### src/rtl/execute_hazard_ctrl_pkg.sv
// Shared constants for the execute-stage hazard controller: forward selects,
// multi-cycle FSM states and the occupancy counter width.
package execute_hazard_ctrl_pkg;
  localparam logic [1:0] FWD_REG = 2'b00;
  localparam logic [1:0] FWD_W   = 2'b01;
  localparam logic [1:0] FWD_M   = 2'b10;
  localparam int         CNT_W   = 4;

  typedef enum logic [1:0] {
    ST_IDLE,
    ST_BUSY,
    ST_RELEASE
  } hz_state_e;
endpackage

### src/rtl/execute_hazard_ctrl_if.sv
// Pipeline <-> hazard controller bundle. master = pipeline side, slave = controller.
interface execute_hazard_ctrl_if;
  logic [4:0] rs1_D, rs2_D, rs1_E, rs2_E, rd_E, rd_M, rd_W;
  logic       register_file_wr_en_E, sel_result_E;
  logic       register_file_wr_en_M, register_file_wr_en_W;
  logic       branch_taken_E, mc_op_E;
  logic [1:0] fwdA_E, fwdB_E;
  logic       stall_F, stall_D, stall_E, flush_D, flush_E, flush_M;
  logic       mc_busy, mc_done;

  modport master (
    output rs1_D, rs2_D, rs1_E, rs2_E, rd_E, rd_M, rd_W,
           register_file_wr_en_E, sel_result_E,
           register_file_wr_en_M, register_file_wr_en_W,
           branch_taken_E, mc_op_E,
    input  fwdA_E, fwdB_E, stall_F, stall_D, stall_E,
           flush_D, flush_E, flush_M, mc_busy, mc_done
  );

  modport slave (
    input  rs1_D, rs2_D, rs1_E, rs2_E, rd_E, rd_M, rd_W,
           register_file_wr_en_E, sel_result_E,
           register_file_wr_en_M, register_file_wr_en_W,
           branch_taken_E, mc_op_E,
    output fwdA_E, fwdB_E, stall_F, stall_D, stall_E,
           flush_D, flush_E, flush_M, mc_busy, mc_done
  );
endinterface

### src/rtl/hazard_fwd_sel.sv
// Per-operand bypass select: the younger M-stage result wins over W; x0 never forwards.
module hazard_fwd_sel
  import execute_hazard_ctrl_pkg::*;
(
  input  logic [4:0] rs_i,
  input  logic [4:0] rd_m_i,
  input  logic       we_m_i,
  input  logic [4:0] rd_w_i,
  input  logic       we_w_i,
  output logic [1:0] fwd_o
);
  always_comb begin
    fwd_o = FWD_REG;
    if (we_m_i && (rd_m_i != 5'd0) && (rd_m_i == rs_i))
      fwd_o = FWD_M;
    else if (we_w_i && (rd_w_i != 5'd0) && (rd_w_i == rs_i))
      fwd_o = FWD_W;
  end
endmodule

### src/rtl/execute_hazard_ctrl.sv
// Execute-stage hazard control: operand forwarding, load-use stall, branch flush
// and multi-cycle op occupancy. Define HAZARD_PERF_CNT_EN for stall/flush counters.
module execute_hazard_ctrl
  import execute_hazard_ctrl_pkg::*;
#(
  parameter int MC_LATENCY = 4
) (
  input  logic                clk,
  input  logic                clr_n,
  execute_hazard_ctrl_if.slave hz
`ifdef HAZARD_PERF_CNT_EN
  ,
  output logic [31:0]         stall_cnt,
  output logic [31:0]         flush_cnt
`endif
);
  hz_state_e         state_q, state_d;
  logic [CNT_W-1:0]  cnt_q, cnt_d;
  logic [1:0][4:0]   rs_e;
  logic [1:0][1:0]   fwd;
  logic              load_use, occupied, free;

  assign rs_e = {hz.rs2_E, hz.rs1_E};

  for (genvar g = 0; g < 2; g++) begin : g_fwd
    hazard_fwd_sel u_fwd (
      .rs_i   (rs_e[g]),
      .rd_m_i (hz.rd_M),
      .we_m_i (hz.register_file_wr_en_M),
      .rd_w_i (hz.rd_W),
      .we_w_i (hz.register_file_wr_en_W),
      .fwd_o  (fwd[g])
    );
  end

  always_ff @(posedge clk) begin
    if (!clr_n) begin
      state_q <= ST_IDLE;
      cnt_q   <= '0;
    end else begin
      state_q <= state_d;
      cnt_q   <= cnt_d;
    end
  end

  assign load_use = hz.sel_result_E && hz.register_file_wr_en_E && (hz.rd_E != 5'd0) &&
                    ((hz.rd_E == hz.rs1_D) || (hz.rd_E == hz.rs2_D));
  // The op's first occupancy cycle is the IDLE cycle in which it arrives.
  assign occupied = (state_q == ST_BUSY) || ((state_q == ST_IDLE) && hz.mc_op_E);
  assign free     = !occupied;

  always_comb begin
    state_d = state_q;
    cnt_d   = cnt_q;
    unique case (state_q)
      ST_IDLE: if (hz.mc_op_E) begin
        cnt_d = CNT_W'(MC_LATENCY - 2);
        // A 2-cycle op is fully covered by the arrival cycle plus RELEASE.
        state_d = (MC_LATENCY == 2) ? ST_RELEASE : ST_BUSY;
      end
      ST_BUSY: begin
        if (cnt_q != '0) cnt_d = cnt_q - 1'b1;
        if (cnt_q <= CNT_W'(1)) state_d = ST_RELEASE;
      end
      ST_RELEASE: state_d = ST_IDLE;
      default:    state_d = ST_IDLE;
    endcase
  end

  always_comb begin
    hz.fwdA_E  = FWD_REG;
    hz.fwdB_E  = FWD_REG;
    hz.stall_F = 1'b0;
    hz.stall_D = 1'b0;
    hz.stall_E = 1'b0;
    hz.flush_D = 1'b0;
    hz.flush_E = 1'b0;
    hz.flush_M = 1'b0;
    hz.mc_busy = 1'b0;
    hz.mc_done = 1'b0;
    if (clr_n) begin
      hz.fwdA_E  = fwd[0];
      hz.fwdB_E  = fwd[1];
      hz.mc_done = (state_q == ST_RELEASE);
      if (occupied) begin
        hz.stall_F = 1'b1;
        hz.stall_D = 1'b1;
        hz.stall_E = 1'b1;
        hz.flush_M = 1'b1;
        hz.mc_busy = 1'b1;
      end else if (free && hz.branch_taken_E) begin
        hz.flush_D = 1'b1;
        hz.flush_E = 1'b1;
      end else if (free && load_use) begin
        hz.stall_F = 1'b1;
        hz.stall_D = 1'b1;
        hz.flush_E = 1'b1;
      end
    end
  end

`ifdef HAZARD_PERF_CNT_EN
  logic [31:0] stall_cnt_q, flush_cnt_q;

  always_ff @(posedge clk) begin
    if (!clr_n) begin
      stall_cnt_q <= '0;
      flush_cnt_q <= '0;
    end else begin
      stall_cnt_q <= stall_cnt_q + {31'd0, hz.stall_D};
      flush_cnt_q <= flush_cnt_q + {31'd0, hz.flush_E};
    end
  end

  assign stall_cnt = stall_cnt_q;
  assign flush_cnt = flush_cnt_q;
`endif
endmodule

### src/flat_wrapper.sv
// flat-port wrapper written by rule: the top's interface ports become plain ports
module execute_hazard_ctrl_flat import execute_hazard_ctrl_pkg::*;
#(
  parameter int MC_LATENCY = 4
)
  (clk, clr_n, hz_rs1_D, hz_rs2_D, hz_rs1_E, hz_rs2_E, hz_rd_E, hz_rd_M, hz_rd_W, hz_register_file_wr_en_E, hz_sel_result_E, hz_register_file_wr_en_M, hz_register_file_wr_en_W, hz_branch_taken_E, hz_mc_op_E, hz_fwdA_E, hz_fwdB_E, hz_stall_F, hz_stall_D, hz_stall_E, hz_flush_D, hz_flush_E, hz_flush_M, hz_mc_busy, hz_mc_done);
  execute_hazard_ctrl_if hz_i ();
  input  logic clk;
  input  logic clr_n;
  input wire logic [$bits(hz_i.rs1_D)-1:0] hz_rs1_D;
  input wire logic [$bits(hz_i.rs2_D)-1:0] hz_rs2_D;
  input wire logic [$bits(hz_i.rs1_E)-1:0] hz_rs1_E;
  input wire logic [$bits(hz_i.rs2_E)-1:0] hz_rs2_E;
  input wire logic [$bits(hz_i.rd_E)-1:0] hz_rd_E;
  input wire logic [$bits(hz_i.rd_M)-1:0] hz_rd_M;
  input wire logic [$bits(hz_i.rd_W)-1:0] hz_rd_W;
  input wire logic [$bits(hz_i.register_file_wr_en_E)-1:0] hz_register_file_wr_en_E;
  input wire logic [$bits(hz_i.sel_result_E)-1:0] hz_sel_result_E;
  input wire logic [$bits(hz_i.register_file_wr_en_M)-1:0] hz_register_file_wr_en_M;
  input wire logic [$bits(hz_i.register_file_wr_en_W)-1:0] hz_register_file_wr_en_W;
  input wire logic [$bits(hz_i.branch_taken_E)-1:0] hz_branch_taken_E;
  input wire logic [$bits(hz_i.mc_op_E)-1:0] hz_mc_op_E;
  output wire logic [$bits(hz_i.fwdA_E)-1:0] hz_fwdA_E;
  output wire logic [$bits(hz_i.fwdB_E)-1:0] hz_fwdB_E;
  output wire logic [$bits(hz_i.stall_F)-1:0] hz_stall_F;
  output wire logic [$bits(hz_i.stall_D)-1:0] hz_stall_D;
  output wire logic [$bits(hz_i.stall_E)-1:0] hz_stall_E;
  output wire logic [$bits(hz_i.flush_D)-1:0] hz_flush_D;
  output wire logic [$bits(hz_i.flush_E)-1:0] hz_flush_E;
  output wire logic [$bits(hz_i.flush_M)-1:0] hz_flush_M;
  output wire logic [$bits(hz_i.mc_busy)-1:0] hz_mc_busy;
  output wire logic [$bits(hz_i.mc_done)-1:0] hz_mc_done;
  assign hz_i.rs1_D = hz_rs1_D;
  assign hz_i.rs2_D = hz_rs2_D;
  assign hz_i.rs1_E = hz_rs1_E;
  assign hz_i.rs2_E = hz_rs2_E;
  assign hz_i.rd_E = hz_rd_E;
  assign hz_i.rd_M = hz_rd_M;
  assign hz_i.rd_W = hz_rd_W;
  assign hz_i.register_file_wr_en_E = hz_register_file_wr_en_E;
  assign hz_i.sel_result_E = hz_sel_result_E;
  assign hz_i.register_file_wr_en_M = hz_register_file_wr_en_M;
  assign hz_i.register_file_wr_en_W = hz_register_file_wr_en_W;
  assign hz_i.branch_taken_E = hz_branch_taken_E;
  assign hz_i.mc_op_E = hz_mc_op_E;
  assign hz_fwdA_E = hz_i.fwdA_E;
  assign hz_fwdB_E = hz_i.fwdB_E;
  assign hz_stall_F = hz_i.stall_F;
  assign hz_stall_D = hz_i.stall_D;
  assign hz_stall_E = hz_i.stall_E;
  assign hz_flush_D = hz_i.flush_D;
  assign hz_flush_E = hz_i.flush_E;
  assign hz_flush_M = hz_i.flush_M;
  assign hz_mc_busy = hz_i.mc_busy;
  assign hz_mc_done = hz_i.mc_done;
  execute_hazard_ctrl #(.MC_LATENCY(MC_LATENCY)) u_core (.clk(clk), .clr_n(clr_n), .hz(hz_i));
endmodule
### config.mk
export PLATFORM = ihp-sg13g2
export DESIGN_NAME = execute_hazard_ctrl_flat
export DESIGN_NICKNAME = d
export VERILOG_FILES = /design/src/rtl/execute_hazard_ctrl_pkg.sv /design/src/rtl/execute_hazard_ctrl_if.sv /design/src/rtl/hazard_fwd_sel.sv /design/src/rtl/execute_hazard_ctrl.sv /design/src/flat_wrapper.sv
export SDC_FILE = /design/constraint.sdc
export NUM_CORES = 1
export LEC_CHECK = 0
export ABC_CLOCK_PERIOD_IN_PS = 3000
export BUFFER_PORTS_ARGS = -buffer_cell sg13g2_buf_4
export CAP_MARGIN = 0
export CORE_AREA = 18 18 81 84
export DETAILED_ROUTE_END_ITERATION = 7
export DIE_AREA = 0 0 99 102
export PLACE_DENSITY = 0.68
export SLEW_MARGIN = 5
export SYNTH_ARGS = -nofsm -noshare
export SYNTH_HDL_FRONTEND = slang
export SYNTH_HIERARCHICAL = 1
export SYNTH_SLANG_ARGS = --single-unit
### constraint.sdc
create_clock -name clk -period 3 [get_ports clk]
set_clock_uncertainty 0.2 [all_clocks]
set_input_delay 0.6 -clock clk [delete_from_list [all_inputs] [get_ports clk]]
set_output_delay 0.6 -clock clk [all_outputs]
set_load 0.02 [all_outputs]
==> impl_metrics.yaml <==
min_path:
  hp-start: "u_core/cnt_q[3]$_SDFFE_PN0P_"
  min_path_cells: 1
  whs_endpoint: "u_core/cnt_q[3]$_SDFFE_PN0P_"
  hold_path_class: "flop to flop"
timing:
  worstMarginPinSlew_ps: 190
  period_share_pct: 70.2
  hold_ws_ps: 106
  timing.fmax_mhz: 475
  rsz0062_at_grt: "no"
  slew_headroom_pct: 92.4
  min_period_ps: 2110
  finalSetupViolCount: 0
  layout_setup_ws_ps: 893
  drv_fanout: 0
  final.setup.tns_ps: 0
  finalHoldViolations: 0
  drv_slew: 0
drt:
  vias_per_cell: 5.49
  first_pass_iters: 4
  drtIter0Drc: 78
  wl_per_cell_um: 24.6
  drt-total-wl_mm: 4.23
  drc: 0
  vias: 945
  ant_nets: 0
clocking:
  cts_sinks: 6
  cts_tree: "built"
  clk_pin_slew_ps: 40
  cts_htree_levels: 1
  postCtsSetupRepairBufs: 0
  clock_path_buffers: 2
  numCtsBuffers: 3
  cts-root-buf: "buf_2"
  clk_latency_ps: 140
  holdBufCountCts: 0
  post_cts_resized: 0
floorplan:
  die_h_um: 102
  rows: 17
  die_w_um: 99
  initial_utilization_pct: 36.9
  taps: 0
  die_area_sq_mm: 0.0101
  io_pins: 55
  core_area_sq_mm: 0.00401
synthesis:
  avgSynthCellArea_sq_um: 13.1
  synth_top_area_share_pct: 21.6
  yosys_register_bits: 6
  yosysSeqAreaShare_pct: 19.9
  syn_area_sq_mm: 0.00148
  synth-main-ff-cell: "dfrbpq_1"
  synth_cell_types: 29
  synthTopCellsByArea: "xor2_1, dfrbpq_1, nor3_2"
  synthCells: 113
  yosys.area.top_type: "xor2_1"
  synth_top_cells_by_count: "xor2_1, inv_1, o21ai_1"
  yosysMostFrequentCell: "xor2_1"
  ys_warn_count: 6
run:
  drv_cap: 0
place:
  hpwlAfterDp_mm: 3.77
  place_ws_ps: 870
  gp_congestion: 0.555
  portBuffers: 54
  dpl-instance-area_sq_mm: 0.00228
global_route:
  grt-ovfl-total: 0
  antenna_found_initial: 0
  grt_start_max_net_pins: 7
  track_usage_pct: 5.99
  grt_pass1_vias: 1032
  grt_pass1_wl_mm: 6.71
power:
  p_leak_nw: 125
  ir_drop_mv: 0.366
  power.density_mw_per_mm2: 122
finish:
  fin_area_sq_mm: 0.00230
  fillers: 224
  drive_gt1_share_pct: 39.5
  final_nets: 217
  final_util_pct: 57.5
  syn2layout_area_growth_pct: 55.6
  diodes: 0
critical_path:
  cpPeakStageDelay_ps: 150
  critPathLaunchType: "input port"
  required_ps: 2200
  crit_path_cell_trace: "buf_4 -> nor4_2 -> o21ai_1 -> and4_1 -> nor3_2 -> and2_1 -> buf_4"
  r2r_start: "u_core/state_q[0]$_SDFFE_PN0P_"
  critPathBufInv: 2
  rrSetupSlack_ps: 1990
  worstPathMaxFanout: 4
  end_kind: "output pin"
  cp.arrival_ps: 1310
  r2r_cells: 4
  cp_top_family: "simple AND/OR/NAND/NOR gates"
  slowest_stage: "nor4_2"
  cp_common_cell: "buf_4"
  rr_endpoint: "u_core/state_q[0]$_SDFFE_PN0P_"
  path_class: "input port to output pin"
outcome:
  status: "completed"
==> worst max path at each step <==
stage / from / endpoint / slack, ps / cells after the start
3_5_place_dp: hz_rs1_E[0] / hz_fwdA_E[0] / 870 / 7
4_1_cts: hz_rs1_E[0] / hz_fwdA_E[0] / 870 / 7
6_report: hz_rd_M[0] / hz_fwdB_E[0] / 890 / 7
5_1_grt: hz_rd_M[0] / hz_fwdA_E[0] / 820 / 7
3_3_place_gp: hz_rs2_E[0] / hz_fwdB_E[0] / 910 / 7
2_1_floorplan: hz_rd_E[0] / hz_stall_F / 920 / 5
==> power breakdown <==
| part | total (W) | switching [W] | internal [W] |
|---|---|---|---|
| Combinational | 0.000119 | 0.0000534 | 0.0000652 |
| Sequential | 0.000124 | 0.00000608 | 0.000118 |
| Clock | 0.0000379 | 0.0000182 | 0.0000196 |
| Total | 0.000281 | 0.0000777 | 0.000203 |
==> registers in the layout (all words and copies together), names as in the netlist <==
name            flops
u_core/cnt_q        4
u_core/state_q      2
==> layer usage <==
layer	global-route usage (%)	up-vias	wire [um]
Metal1	-	508	-
Metal2	16.4	420	2500
Metal5	0	-	0
Metal4	0.141	0	80
Metal3	8.29	17	1650
==> cells by family (layout without fill, tap and decap cells) <==
group	count (synthesis)	count (layout)	synth area share, %
AND/OR/NAND/NOR	52	52	38.5
XOR/XNOR	26	26	25.5
AO/OA/AOI/OAI	16	16	10.7
buffers and inverters	12	66	5.02
flip-flops	6	6	19.9
other	1	6	0.490
==> per-stage QoR <==
| stage | std cells | power, W |
|---|---|---|
| after floorplan | 118 | 0.000184 |
| after global placement | 169 | 0.000242 |
| after detailed placement | 169 | 0.000244 |
| after CTS | 172 | 0.000282 |
| after global routing | 172 | 0.000298 |
| final | 172 | 0.000281 |
==> worst reg2reg max path, delay by kind of cell (launching register included) <==
family	cells	stage delay [ps]
AO/OA/AOI/OAI	1	170
buffers and inverters	1	80
AND/OR/NAND/NOR	2	200
flip-flops	1	240
==> cells in the final DEF, fill, tap and decap left out <==
cell,synthesis,routed
buf_2,1,3
nor2_1,6,6
nor4_1,4,4
nor4_2,2,2
xor2_1,22,22
nand2b_1,1,1
nand4_1,3,3
a21oi_2,1,1
and2_1,6,6
tiehi,1,6
and3_1,1,1
nor3_2,6,6
a21oi_1,5,5
dfrbpq_1,6,6
xnor2_1,4,4
nor2_2,1,1
buf_1,3,1
or2_1,4,4
buf_4,0,54
or3_1,1,1
a22oi_1,1,1
nor3_1,6,6
a221oi_1,1,1
nand3b_1,2,2
and4_1,2,2
nand2_1,3,3
o21ai_1,8,8
nand3_1,3,3
nand2b_2,1,1
inv_1,8,8
==> area by class of cell <==
class,count,area [sq um],area share [%]
Tie cell,6,43.5,1.89
Multi-Input combinational cell,94,1100,48.0
Timing Repair Buffer,55,791,34.3
Inverter,8,43.5,1.89
Clock buffer,3,27.2,1.18
Sequential cell,6,294,12.8
No activity file was read; power rests on OpenSTA's default activity.
